**config.mk**
```make
export PLATFORM = asap7
export DESIGN_NAME = seg_scan_ctrl
export DESIGN_NICKNAME = d
export VERILOG_FILES = /design/src/rtl/seg_pkg.sv /design/src/rtl/seg_hex_decode.sv /design/src/rtl/seg_scan_ctrl.sv
export SDC_FILE = /design/constraint.sdc
export NUM_CORES = 1
export LEC_CHECK = 0
export ABC_AREA = 1
export BUFFER_PORTS_ARGS = -buffer_cell BUFx2_ASAP7_75t_R
export CORE_MARGIN = 0.75
export CORE_UTILIZATION = 60
export CORNER = BC
export DETAILED_ROUTE_END_ITERATION = 10
export PLACE_DENSITY = 0.84
export SLEW_MARGIN = 40
export SYNTH_ARGS = -nofsm -noshare
export SYNTH_HDL_FRONTEND = slang
export SYNTH_HIERARCHICAL = 1
export SYNTH_MINIMUM_KEEP_SIZE = 0
export SYNTH_SLANG_ARGS = --single-unit
```
**constraint.sdc**
```tcl
# times in ps, capacitances in fF
create_clock -name Clk -period 665 [get_ports Clk]
set_clock_uncertainty 5 [all_clocks]
set_input_delay 133 -clock Clk [delete_from_list [all_inputs] [get_ports Clk]]
set_output_delay 133 -clock Clk [all_outputs]
set_load 0.5 [all_outputs]
```
**src/rtl/seg_pkg.sv**
```systemverilog
// Shared 7-segment definitions: segment bit positions and the hex glyph table.
package seg_pkg;

    localparam int unsigned SEG_A  = 0;
    localparam int unsigned SEG_B  = 1;
    localparam int unsigned SEG_C  = 2;
    localparam int unsigned SEG_D  = 3;
    localparam int unsigned SEG_E  = 4;
    localparam int unsigned SEG_F  = 5;
    localparam int unsigned SEG_G  = 6;
    localparam int unsigned SEG_DP = 7;

    localparam int unsigned GLYPH_W = 7;
    localparam int unsigned SEG_W   = 8;

    // Active-high {g,f,e,d,c,b,a} glyphs for 0..F
    localparam logic [GLYPH_W-1:0] HEXSEG_TBL [16] = '{
        7'h3F, 7'h06, 7'h5B, 7'h4F, 7'h66, 7'h6D, 7'h7D, 7'h07,
        7'h7F, 7'h6F, 7'h77, 7'h7C, 7'h39, 7'h5E, 7'h79, 7'h71
    };

endpackage

```
**src/rtl/seg_hex_decode.sv**
```systemverilog
// Combinational nibble to active-high 7-segment glyph decoder.
module seg_hex_decode
    import seg_pkg::*;
(
    input  logic [3:0]         nibble,
    output logic [GLYPH_W-1:0] seg_c
);

    assign seg_c = HEXSEG_TBL[nibble];

endmodule

```
**src/rtl/seg_scan_ctrl.sv**
```systemverilog
// Multiplexed 7-segment scanner with double-buffered display set, PWM
// brightness, blink, blanking and leading-zero suppression.
module seg_scan_ctrl
    import seg_pkg::*;
#(
    parameter int unsigned DIGITS         = 8,
    parameter int unsigned SCAN_DIV       = 50_000,
    parameter int unsigned BLINK_FRAMES   = 250,
    parameter int unsigned SEL_ACTIVE_LOW = 0,
    parameter int unsigned SEG_ACTIVE_LOW = 1
)
(
    input  logic                  Clk,
    input  logic                  Reset_n,
    input  logic [4*DIGITS-1:0]   Disp_Data,
    input  logic [DIGITS-1:0]     Dp_Mask,
    input  logic [DIGITS-1:0]     Blank_Mask,
    input  logic [DIGITS-1:0]     Blink_Mask,
    input  logic [3:0]            Bright,
    input  logic                  Lz_En,
    input  logic                  Load,
    output logic [DIGITS-1:0]     SEL,
    output logic [SEG_W-1:0]      SEG,
    output logic                  Frame_Done
);

    localparam int unsigned PWM_DIV = SCAN_DIV / 16;
    localparam int unsigned SLOT_W  = (SCAN_DIV > 1) ? $clog2(SCAN_DIV) : 1;
    localparam int unsigned SUB_W   = (PWM_DIV > 1) ? $clog2(PWM_DIV) : 1;
    localparam int unsigned DIG_W   = (DIGITS > 1) ? $clog2(DIGITS) : 1;
    localparam int unsigned FRM_W   = (BLINK_FRAMES > 1) ? $clog2(BLINK_FRAMES) : 1;
    localparam int unsigned DATA_W  = 4 * DIGITS;

    localparam logic [DIGITS-1:0] SEL_OFF = (SEL_ACTIVE_LOW != 0) ? '1 : '0;
    localparam logic [SEG_W-1:0]  SEG_OFF = (SEG_ACTIVE_LOW != 0) ? '1 : '0;

    logic [SLOT_W-1:0] slot_cnt;
    logic [SUB_W-1:0]  sub_cnt;
    logic [3:0]        phase;
    logic [DIG_W-1:0]  digit_idx;
    logic [FRM_W-1:0]  frame_cnt;
    logic              blink_ph;

    logic [DATA_W-1:0] sh_data,  act_data;
    logic [DIGITS-1:0] sh_dp,    act_dp;
    logic [DIGITS-1:0] sh_blank, act_blank;
    logic [DIGITS-1:0] sh_blink, act_blink;
    logic [3:0]        sh_bright, act_bright;
    logic              sh_lz,    act_lz;

    logic slot_wrap, sub_wrap, fe;

    assign slot_wrap = (slot_cnt == SLOT_W'(SCAN_DIV - 1));
    assign sub_wrap  = (sub_cnt == SUB_W'(PWM_DIV - 1));
    assign fe        = slot_wrap && (digit_idx == DIG_W'(DIGITS - 1));

    // Slot, PWM phase, digit and blink-frame counters
    always_ff @(posedge Clk or negedge Reset_n) begin
        if (!Reset_n) begin
            slot_cnt  <= '0;
            sub_cnt   <= '0;
            phase     <= '0;
            digit_idx <= '0;
            frame_cnt <= '0;
            blink_ph  <= 1'b0;
        end else begin
            if (slot_wrap) begin
                slot_cnt  <= '0;
                sub_cnt   <= '0;
                phase     <= '0;
                digit_idx <= (digit_idx == DIG_W'(DIGITS - 1)) ? '0 : digit_idx + DIG_W'(1);
            end else begin
                slot_cnt <= slot_cnt + SLOT_W'(1);
                if (sub_wrap) begin
                    sub_cnt <= '0;
                    phase   <= phase + 4'd1;
                end else begin
                    sub_cnt <= sub_cnt + SUB_W'(1);
                end
            end
            if (fe) begin
                if (frame_cnt == FRM_W'(BLINK_FRAMES - 1)) begin
                    frame_cnt <= '0;
                    blink_ph  <= ~blink_ph;
                end else begin
                    frame_cnt <= frame_cnt + FRM_W'(1);
                end
            end
        end
    end

    // Shadow captures on Load; active set commits only at frame end
    always_ff @(posedge Clk or negedge Reset_n) begin
        if (!Reset_n) begin
            sh_data    <= '0;
            sh_dp      <= '0;
            sh_blank   <= '1;
            sh_blink   <= '0;
            sh_bright  <= '0;
            sh_lz      <= 1'b0;
            act_data   <= '0;
            act_dp     <= '0;
            act_blank  <= '1;
            act_blink  <= '0;
            act_bright <= '0;
            act_lz     <= 1'b0;
        end else begin
            if (Load) begin
                sh_data   <= Disp_Data;
                sh_dp     <= Dp_Mask;
                sh_blank  <= Blank_Mask;
                sh_blink  <= Blink_Mask;
                sh_bright <= Bright;
                sh_lz     <= Lz_En;
            end
            if (fe) begin
                act_data   <= Load ? Disp_Data  : sh_data;
                act_dp     <= Load ? Dp_Mask    : sh_dp;
                act_blank  <= Load ? Blank_Mask : sh_blank;
                act_blink  <= Load ? Blink_Mask : sh_blink;
                act_bright <= Load ? Bright     : sh_bright;
                act_lz     <= Load ? Lz_En      : sh_lz;
            end
        end
    end

    logic [3:0]         cur_nib;
    logic [GLYPH_W-1:0] cur_hex;
    logic               cur_dp, cur_blank, cur_blink, cur_supp, zero_run, dark_c;
    logic [DIGITS-1:0]  sel_c;
    logic [SEG_W-1:0]   seg_c;

    seg_hex_decode u_dec (
        .nibble (cur_nib),
        .seg_c  (cur_hex)
    );

    // Select the current digit's attributes and decide whether it is dark
    always_comb begin
        cur_nib   = '0;
        cur_dp    = 1'b0;
        cur_blank = 1'b0;
        cur_blink = 1'b0;
        cur_supp  = 1'b0;
        zero_run  = 1'b1;
        sel_c     = '0;
        for (int i = DIGITS - 1; i >= 0; i--) begin
            zero_run = zero_run & (act_data[4*i +: 4] == 4'h0);
            if (DIG_W'(i) == digit_idx) begin
                cur_nib   = act_data[4*i +: 4];
                cur_dp    = act_dp[i];
                cur_blank = act_blank[i];
                cur_blink = act_blink[i];
                cur_supp  = act_lz & zero_run & (i != 0);
                sel_c[i]  = 1'b1;
            end
        end
        dark_c = (slot_cnt == '0) | cur_blank | cur_supp
               | (cur_blink & blink_ph) | (phase > act_bright);
        seg_c  = {cur_dp, cur_hex};
        if (dark_c) begin
            sel_c = '0;
            seg_c = '0;
        end
    end

    // Output register with pin polarity applied last
    always_ff @(posedge Clk or negedge Reset_n) begin
        if (!Reset_n) begin
            SEL        <= SEL_OFF;
            SEG        <= SEG_OFF;
            Frame_Done <= 1'b0;
        end else begin
            SEL        <= sel_c ^ SEL_OFF;
            SEG        <= seg_c ^ SEG_OFF;
            Frame_Done <= fe;
        end
    end

endmodule

```
==> impl_metrics.json, run 1 <==
{
  "status": "completed",
  "die_x_um": 16.3,
  "die_y_um": 16.3,
  "post_cts_resized": 0,
  "drtPass1Iterations": 4,
  "grt_pass1_vias": 7756,
  "path_clk_slew_ps": 13,
  "synth_seq_cells": 183,
  "slew_headroom_pct": 56.6,
  "ys_types": 42,
  "cts_buffers": 17,
  "fin_nets": 1179,
  "syn_avg_cell_area_um2": 0.153,
  "insertion_delay_ps": 65,
  "p_leak_nw": 73.4,
  "dp.final_hpwl_mm": 1.66,
  "cts-root-buf": "BUFx4",
  "overflow": 0,
  "vias_per_cell": 6.79,
  "ys_seq_area_share_pct": 52.6,
  "htreeDepth": 4,
  "grt_max_degree": 102,
  "fp.dieArea_um2": 267,
  "crit_type": "flip-flop to flip-flop",
  "critPathCaptureType": "flip-flop",
  "grt_pass1_wl_mm": 3.73,
  "drt-total-wl_mm": 2.32,
  "ir_drop_uv": 2110,
  "num_vias": 8387,
  "r2r_setup_slack_ps": 337,
  "io_buffer_count": 80,
  "slew_violations": 0,
  "netlist_instances": 862,
  "tns_ps": 0,
  "cp.required_ps": 706,
  "grt_usage_pct": 10.9,
  "startpoint_type": "flip-flop",
  "finalCritPeriodShare_pct": 49.3,
  "fmax_mhz": 3050,
  "crit_fanout": 17,
  "hp-class": "flip-flop to flip-flop",
  "ant_nets": 0,
  "final_cell_mix": "DFFASRHQNx1, TIEHIx1, NOR2x1",
  "holdWs_ps": 31.3,
  "setup_viol": 0,
  "grt.busiest_layer": "M2",
  "rsz0062_at_grt": "false",
  "std_cell_rows": 54,
  "worstMarginPinSlew_ps": 139,
  "yosys_warnings": 33,
  "layout-area-overhead-vs-synth_pct": 16.2,
  "drc": 0,
  "layout_min_cycle_time_ps": 328,
  "finalHoldViolations": 0,
  "cts_hold_buf": 0,
  "cts_buffer_depth": 2,
  "wire_per_inst_um": 1.88,
  "drv_cap": 0,
  "critPathArrivalTime_ps": 370,
  "io_pins": 81,
  "start_util_pct": 61.2,
  "p_per_area_nw_per_um2": 4550,
  "grt_util_m2_pct": 27.5,
  "drt_iter0_markers": 276,
  "antenna_cells": 0,
  "grt_use_m4_pct": 3.27,
  "m3_usage_pct": 20.9,
  "drive_gt1_share_pct": 16.6,
  "clock-sinks": 183,
  "cts_tree": "done",
  "synth_area_um2": 132,
  "cts_setup_buffers": 0,
  "fp.coreArea_um2": 216,
  "place_congestion": 0.567
}
==> synthesized netlist by cell type, drive strengths merged <==
master / instances / area share [%]
DFFASRHQN: 183 / 53
NOR2: 178 / 12
AO21: 142 / 9.4
INV: 104 / 3.7
BUF: 38 / 3.0
AND3: 35 / 2.6
NAND2: 31 / 2.1
AOI21: 18 / 1.6
NAND3: 17 / 2.1
OAI21: 17 / 1.5
AND4: 16 / 1.2
XOR2: 15 / 1.8
AND2: 12 / 0.88
NOR3: 11 / 1.3
OA21: 8 / 0.62
AO32: 7 / 0.62
OAI22: 7 / 0.77
OR4: 5 / 0.39
OR5: 5 / 0.44
AND5: 2 / 0.18
OA22: 2 / 0.22
XNOR2: 2 / 0.24
AO221: 1 / 0.11
AO22: 1 / 0.099
AOI211: 1 / 0.13
AOI22: 1 / 0.11
OR2: 1 / 0.066
OR3: 1 / 0.066
TIEHI: 1 / 0.033
==> flip-flops by register name (all words and copies together), names as in the netlist, 8 cells and up <==
name	flops
sh_blink	8
act_blank	8
sub_cnt	12
act_dp	8
frame_cnt	8
SEL	8
sh_blank	8
SEG	8
act_data	32
act_blink	8
sh_dp	8
slot_cnt	16
sh_data	32
==> final timing paths <==
path / startpoint / endpoint / depth (start not counted)
max: digit_idx[2]$_DFFE_PN0P_ / SEG[3]$_DFF_PN1_ / 10
min: slot_cnt[0]$_DFF_PN0_ / slot_cnt[0]$_DFF_PN0_ / 0
max reg2reg: digit_idx[2]$_DFFE_PN0P_ / SEG[3]$_DFF_PN1_ / 10
min reg2reg: slot_cnt[0]$_DFF_PN0_ / slot_cnt[0]$_DFF_PN0_ / 0
max in group asynchronous: Reset_n / sh_blank[0]$_DFF_PN1_ / 2
min in group asynchronous: Reset_n / sh_data[20]$_DFF_PN0_ / 1
==> critical path, stage by stage, from the launching register on <==
cell         delay, ps
DFFASRHQNx1         85
INVx4               19
AND3x4              27
INVx3               14
NOR2x1               9
OR5x1               65
INVx4               21
AOI21x1             17
OAI21x1             15
OAI21x1             11
NAND3x1             15
==> power breakdown <==
part	internal, mW	switching (mW)
clock network	0.192	0.163
logic	0.0214	0.0366
registers	0.278	0.00614
==> kinds of logic (layout without fill, tap and decap cells) <==
| logic type | count (synthesis) | count (layout) | synth area share, % |
|---|---|---|---|
| and+or+nand+nor | 314 | 314 | 23.4 |
| AOI/OAI and AO/OA | 205 | 205 | 15.2 |
| DFF | 183 | 183 | 52.6 |
| buffers and inverters | 142 | 226 | 6.77 |
| xor gates and xnor gates | 17 | 17 | 2.07 |
| other | 1 | 183 | 0.0331 |
==> routing by layer <==
metal  wire length [um]  share of wire (%)
M2                  866                 37
M3                 1120                 48
M4                  289                 12
M5                   42                1.8
M6                    0                  0
M7                    0                  0
==> area by class of cell <==
class	instances	area, um^2
tie cells	183	8.00
flip-flops and latches	183	69.4
fillers	1031	62.3
inverters	104	4.94
clock inverters	10	1.40
repair buffers	90	8.50
well taps	108	3.15
multi-input cells	536	53.8
clock buffers	22	4.32
==> per-stage QoR <==
stage | power, mW | instances | setup slack [ps] | util, % | cell area [um^2]
after floorplan | 0.325 | 1044 | 409 | - | 140
after global placement | 0.345 | 1197 | 338 | 67.4 | 145
after detailed placement | 0.346 | 1200 | 333 | 67.9 | 146
after CTS | 0.696 | 1232 | 342 | 70.5 | 152
after global routing | 0.715 | 1236 | 328 | 71.1 | 153
final | 0.698 | 1236 | 337 | 71.1 | 153
No activity file was read; power rests on OpenSTA's default activity.
==> run 2: changes to the inputs <==
clock period = 330 ps   (was 665 ps; I/O delays follow)
==> run 2 against run 1 <==
Net effect: register-to-register slack got worse by 300 ps; fmax increased by 11%; non-clock buffer count increased by 9; cell count increased by 0.65%; worst hold slack got worse by 24 ps; sequential share of layout area increased by 0.15 points; global-route usage about the same; critical endpoint unchanged; largest power group unchanged.
==> impl_metrics.json, run 2 (synthesis gave the netlist of run 1 again) <==
{
  "crit_start": "digit_idx[1]$_DFFE_PN0P_",
  "drt-total-wl_mm": 2.31,
  "startpoint_type": "flip-flop",
  "fin_util_pct": 70.9,
  "finalHoldViolations": 0,
  "antenna_cells": 0,
  "switchingPower_mw": 0.402,
  "tns_ps": 0,
  "io_buffer_count": 80,
  "p_int_mw": 1.02,
  "place_congestion": 0.583,
  "overflow": 0,
  "max_stage_delay_ps": 72,
  "die_x_um": 16.3,
  "layout_min_cycle_time_ps": 296,
  "grt_pass1_wl_mm": 3.77,
  "fmax_mhz": 3370,
  "worstPathCellList": "INVx4, AND3x4, AO32x1, OR5x1, INVx2, AOI21x1, AOI21x1, OAI21x1, NAND3x1",
  "slew_headroom_pct": 66.6,
  "io_pins": 81,
  "pwr-share-clk_pct": 51.6,
  "cts_buffer_depth": 2,
  "cts_tree": "done",
  "r2r_start": "digit_idx[1]$_DFFE_PN0P_",
  "drt_iter0_markers": 302,
  "path_delay_family": "simple AND/OR/NAND/NOR gates",
  "fillers": 1064,
  "crit_fanout": 8,
  "ant_nets": 0,
  "critPathCaptureType": "flip-flop",
  "placed_area_um2": 147,
  "ir_drop_uv": 5070,
  "grt_max_degree": 48,
  "grt_usage_pct": 10.9,
  "crit_buf_inv": 2,
  "std_cell_rows": 54,
  "route.m4.wl_um": 271,
  "cts-root-buf": "BUFx4",
  "insertion_delay_ps": 63,
  "final_cell_mix": "DFFASRHQNx1, TIEHIx1, NOR2x1",
  "status": "completed",
  "slew_violations": 0,
  "fp.dieArea_um2": 267,
  "cp_common_cell": "AOI21x1",
  "p_per_area_nw_per_um2": 9300,
  "die_y_um": 16.3,
  "htreeDepth": 4,
  "dpl_worst_slack_ps": 41.5,
  "crit_type": "flip-flop to flip-flop",
  "vias_per_cell": 6.85,
  "crit_slowest_cell": "DFFASRHQNx1",
  "num_vias": 8517,
  "setup_ws_ps": 33.6,
  "critPathArrivalTime_ps": 338,
  "reg_top3": "act_data (32), sh_data (32), slot_cnt (16)",
  "hp-class": "input port to asynchronous set/reset pin",
  "worstMarginPinSlew_ps": 107,
  "cts_buffers": 17,
  "combPwrFrac_pct": 8.1,
  "cts_setup_buffers": 0,
  "m2_length_um": 858,
  "drtPass1Iterations": 4,
  "swShare_pct": 28.3,
  "pwr-share-seq_pct": 40.3,
  "drc": 0,
  "layout-area-overhead-vs-synth_pct": 15.9,
  "fp.coreArea_um2": 216,
  "fin_area_um2": 153,
  "clock-sinks": 183,
  "post_cts_resized": 0,
  "finalCritPeriodShare_pct": 89.8,
  "drv_cap": 0,
  "setup_viol": 0,
  "p_leak_nw": 73.0,
  "drive_gt1_share_pct": 17.2,
  "path_clk_slew_ps": 15,
  "rsz0062_at_grt": "false",
  "wl_m3_mm": 1.13,
  "fin_nets": 1188,
  "cts_hold_buf": 0,
  "wire_per_inst_um": 1.85,
  "dp.final_hpwl_mm": 1.73,
  "cp.required_ps": 372,
  "grt_pass1_vias": 7743,
  "start_util_pct": 61.2
}
[run 2: cell types whose count changed in the layout (fill, tap and decap cells not counted), sizes merged]
cell	previous run	this run
BUF	112	123
INV	112	110
CKINVDC	2	1
[run 2: stage by stage]
stage                     hold slack (ps)  total power [mW]  std cells
after global placement               31.8             0.698       1213
after global routing                 7.56              1.45       1244
after floorplan                      29.6             0.655       1044
after detailed placement             31.8             0.700       1213
after CTS                            9.61              1.42       1244
final                                7.56              1.42       1244
[run 2: cell type report]
cell class | count | area, um^2 | area share, %
Inverter | 104 | 4.94 | 3.23
Clock inverter | 7 | 0.860 | 0.562
Timing Repair Buffer | 99 | 8.06 | 5.27
Tie cell | 183 | 8.00 | 5.23
Tap cell | 108 | 3.15 | 2.06
Multi-Input combinational cell | 536 | 53.8 | 35.2
Clock buffer | 24 | 4.78 | 3.13
Sequential cell | 183 | 69.4 | 45.4
[run 2: final timing paths]
| check | end | slack (ps) | depth (start not counted) |
|---|---|---|---|
| max in group asynchronous | act_blank[0]$_DFFE_PN1P_ | 214 | 2 |
| worst max-delay path | SEG[3]$_DFF_PN1_ | 34 | 9 |
| worst max register to register | SEG[3]$_DFF_PN1_ | 34 | 9 |
| worst min-delay path | act_dp[1]$_DFFE_PN0P_ | 8 | 1 |
| worst min register to register | slot_cnt[0]$_DFF_PN0_ | 33 | 0 |
| min in group Clk | sh_dp[1]$_DFF_PN0_ | 10 | 2 |
[run 2: power by group through the flow]
stage	clock [mW]	combinational (mW)	sequential, mW
detailed placement	0	0.114	0.586
finish	0.733	0.115	0.573
floorplan	0	0.0707	0.585
global placement	0	0.113	0.585
global route	0.758	0.122	0.574
CTS	0.736	0.114	0.574
[run 2: routing by layer]
layer | global-route usage (%) | up-vias | share of wire [%]
M7 | 0 | - | 0
M6 | 0 | 0 | 0
M5 | 2.32 | 0 | 2.0
M4 | 2.92 | 58 | 12
M3 | 21.0 | 580 | 49
M2 | 27.8 | 4725 | 37
M1 | - | 3154 | -
==> run 3: changes to the inputs <==
ABC_AREA = default   (was 1)
==> run 3 against run 2 <==
Net effect: utilization grew 0.77 points; first-iteration DRC count shrank 32%; flip-flop and latch count is the same; worst hold slack lost 2.4 ps; power shrank 0.52%; area after synthesis shrank 3.7%; critical endpoint unchanged; clock power shrank 3.8%; combinational power grew 5%; critical path depth is the same; sequential share of layout area grew 1.2 points; final area shrank 2.6%; wire length shrank 3.3%.
==> impl_metrics.json, run 3 <==
{
  "status": "completed",
  "place_congestion": 0.585,
  "die_y_um": 16.1,
  "crit_slowest_cell": "DFFASRHQNx1",
  "startpoint_type": "flip-flop",
  "synth_area_um2": 127,
  "layout-area-overhead-vs-synth_pct": 17.2,
  "fp.dieArea_um2": 258,
  "fillers": 990,
  "ys_types": 41,
  "slew_headroom_pct": 63.6,
  "ir_drop_uv": 4110,
  "fmax_mhz": 3280,
  "grt_pass1_vias": 7608,
  "tns_ps": 0,
  "ant_nets": 0,
  "path_delay_family": "simple AND/OR/NAND/NOR gates",
  "die_x_um": 16.1,
  "crit_fanout": 14,
  "start_util_pct": 61.1,
  "fp.coreArea_um2": 208,
  "final_cell_mix": "DFFASRHQNx1, TIEHIx1, NAND2x1",
  "yosys_warnings": 33,
  "p_per_area_nw_per_um2": 9490,
  "r2r_setup_slack_ps": 25,
  "drtPass1Iterations": 4,
  "path_clk_slew_ps": 19,
  "synth_top_area_share_pct": 54.6,
  "layout_min_cycle_time_ps": 305,
  "finalCritPeriodShare_pct": 92.5,
  "synth_most_common_cell": "DFFASRHQNx1",
  "worstMarginPinSlew_ps": 117,
  "crit_type": "flip-flop to flip-flop",
  "io_buffer_count": 80,
  "drt-total-wl_mm": 2.23,
  "insertion_delay_ps": 70,
  "yosys-top-cells-count": "DFFASRHQNx1, NAND2x1, OA21x2, INVx1, OR3x1",
  "p_leak_nw": 73.1,
  "yosys-top-cells-area": "DFFASRHQNx1, NAND2x1, OA21x2",
  "std_cell_rows": 53,
  "reg_top3": "act_data (32), sh_data (32), slot_cnt (16)",
  "critPathArrivalTime_ps": 347,
  "worstPathCellList": "OR2x2, OA22x2, OA222x2, INVx1, OR3x1, OR3x1, OA211x2, OR3x2, NAND3x1",
  "cts_buffers": 17,
  "synth_seq_cells": 183,
  "cts_buffer_depth": 2,
  "finalHoldViolations": 0,
  "grt_usage_pct": 10.8,
  "crit_buf_inv": 1,
  "clock-sinks": 183,
  "slew_violations": 0,
  "rsz0062_at_grt": "false",
  "vias_per_cell": 7.19,
  "wire_per_inst_um": 1.93,
  "cts_hold_buf": 0,
  "post_cts_resized": 0,
  "cp_common_cell": "OR3x1",
  "grt_pass1_wl_mm": 3.67,
  "synthFlopType": "DFFASRHQNx1",
  "async_flop_share_pct": 100,
  "ff_latch_area_um2": 69.4,
  "cp.required_ps": 372,
  "antenna_cells": 0,
  "syn_avg_cell_area_um2": 0.164,
  "cts_setup_buffers": 0,
  "max_stage_delay_ps": 76,
  "yosys.area.top_type": "DFFASRHQNx1",
  "netlist_instances": 773,
  "setup_viol": 0,
  "drc": 0,
  "fin_nets": 1098,
  "overflow": 0,
  "drv_cap": 0,
  "drt_iter0_markers": 205,
  "holdWs_ps": 5.16,
  "multiInputGateArea_um2": 52.1,
  "critPathCaptureType": "flip-flop",
  "hp-class": "input port to flip-flop",
  "dp.final_hpwl_mm": 1.59,
  "io_pins": 81,
  "htreeDepth": 4,
  "cts_tree": "done",
  "num_vias": 8293,
  "drive_gt1_share_pct": 33.6,
  "ys_seq_area_share_pct": 54.6,
  "grt_max_degree": 60,
  "cts-root-buf": "BUFx4"
}
run 3: cell types whose count changed after synthesis, moves of 11 or more:
cell / previous run / this run
NOR2x1: 173 / 8
INVx1: 91 / 34
NAND2x1: 30 / 148
AO21x1: 142 / 8
OR3x1: 1 / 30
BUFx2: 16 / 27
OA21x2: 8 / 126
OR2x2: 1 / 14
AOI21x1: 18 / 2
NOR3x1: 11 / 0
run 3: layer usage:
layer	track usage (%)	wire length (um)	up-vias
M1	-	-	2981
M2	26.4	807	4624
M3	21.1	1120	627
M4	2.66	243	61
M5	3.14	63	0
M6	0	0	0
M7	0	0	-
run 3: worst paths after layout:
path / startpoint / depth (start not counted) / to
max: digit_idx[0]$_DFFE_PN0P_ / 9 / SEG[3]$_DFF_PN1_
min: Disp_Data[27] / 2 / sh_data[27]$_DFF_PN0_
max reg2reg: digit_idx[0]$_DFFE_PN0P_ / 9 / SEG[3]$_DFF_PN1_
min reg2reg: sh_data[10]$_DFF_PN0_ / 2 / sh_data[10]$_DFF_PN0_
max in group asynchronous: Reset_n / 2 / sh_blank[3]$_DFF_PN1_
min in group asynchronous: Reset_n / 1 / frame_cnt[4]$_DFFE_PN0P_
run 3: logic make-up (layout without fill, tap and decap cells):
group                      after synthesis  count (layout)  share of synthesized area, %
and+or+nand+nor                        297             297                          21.7
AOI/OAI and AO/OA                      184             184                          16.2
DFF                                    183             183                          54.6
buffers and inverters                   83             175                          4.39
xor gates and xnor gates                23              23                          2.90
adders and majority gates                2               2                         0.206
other                                    1             183                        0.0344
run 3: metrics by stage:
step / power, mW / instances / instance area (um^2) / utilization, % / worst slack (ps)
3_5_place_dp: 0.722 / 1121 / 143 / 68.6 / 35.3
6_report: 1.41 / 1153 / 149 / 71.7 / 24.7
2_1_floorplan: 0.678 / 955 / 135 / - / 46.0
3_3_place_gp: 0.721 / 1121 / 143 / 68.6 / 37.4
5_1_grt: 1.45 / 1153 / 149 / 71.7 / 20.1
4_1_cts: 1.41 / 1153 / 149 / 71.7 / 30.5
run 3: layout make-up:
class                   count  share of cell area (%)
flip-flops and latches    183                    46.6
multi-input cells         506                    35.0
repair buffers            103                    5.48
tie cells                 183                    5.37
clock buffers              18                    2.42
well taps                 106                    2.08
clock inverters            14                    1.82
inverters                  40                    1.27
run 3: power breakdown:
part	internal [mW]	switching, mW	leakage, nW	total (mW)
logic	0.0473	0.0739	48.6	0.121
clock network	0.343	0.361	4.68	0.705
registers	0.577	0.0116	19.9	0.588
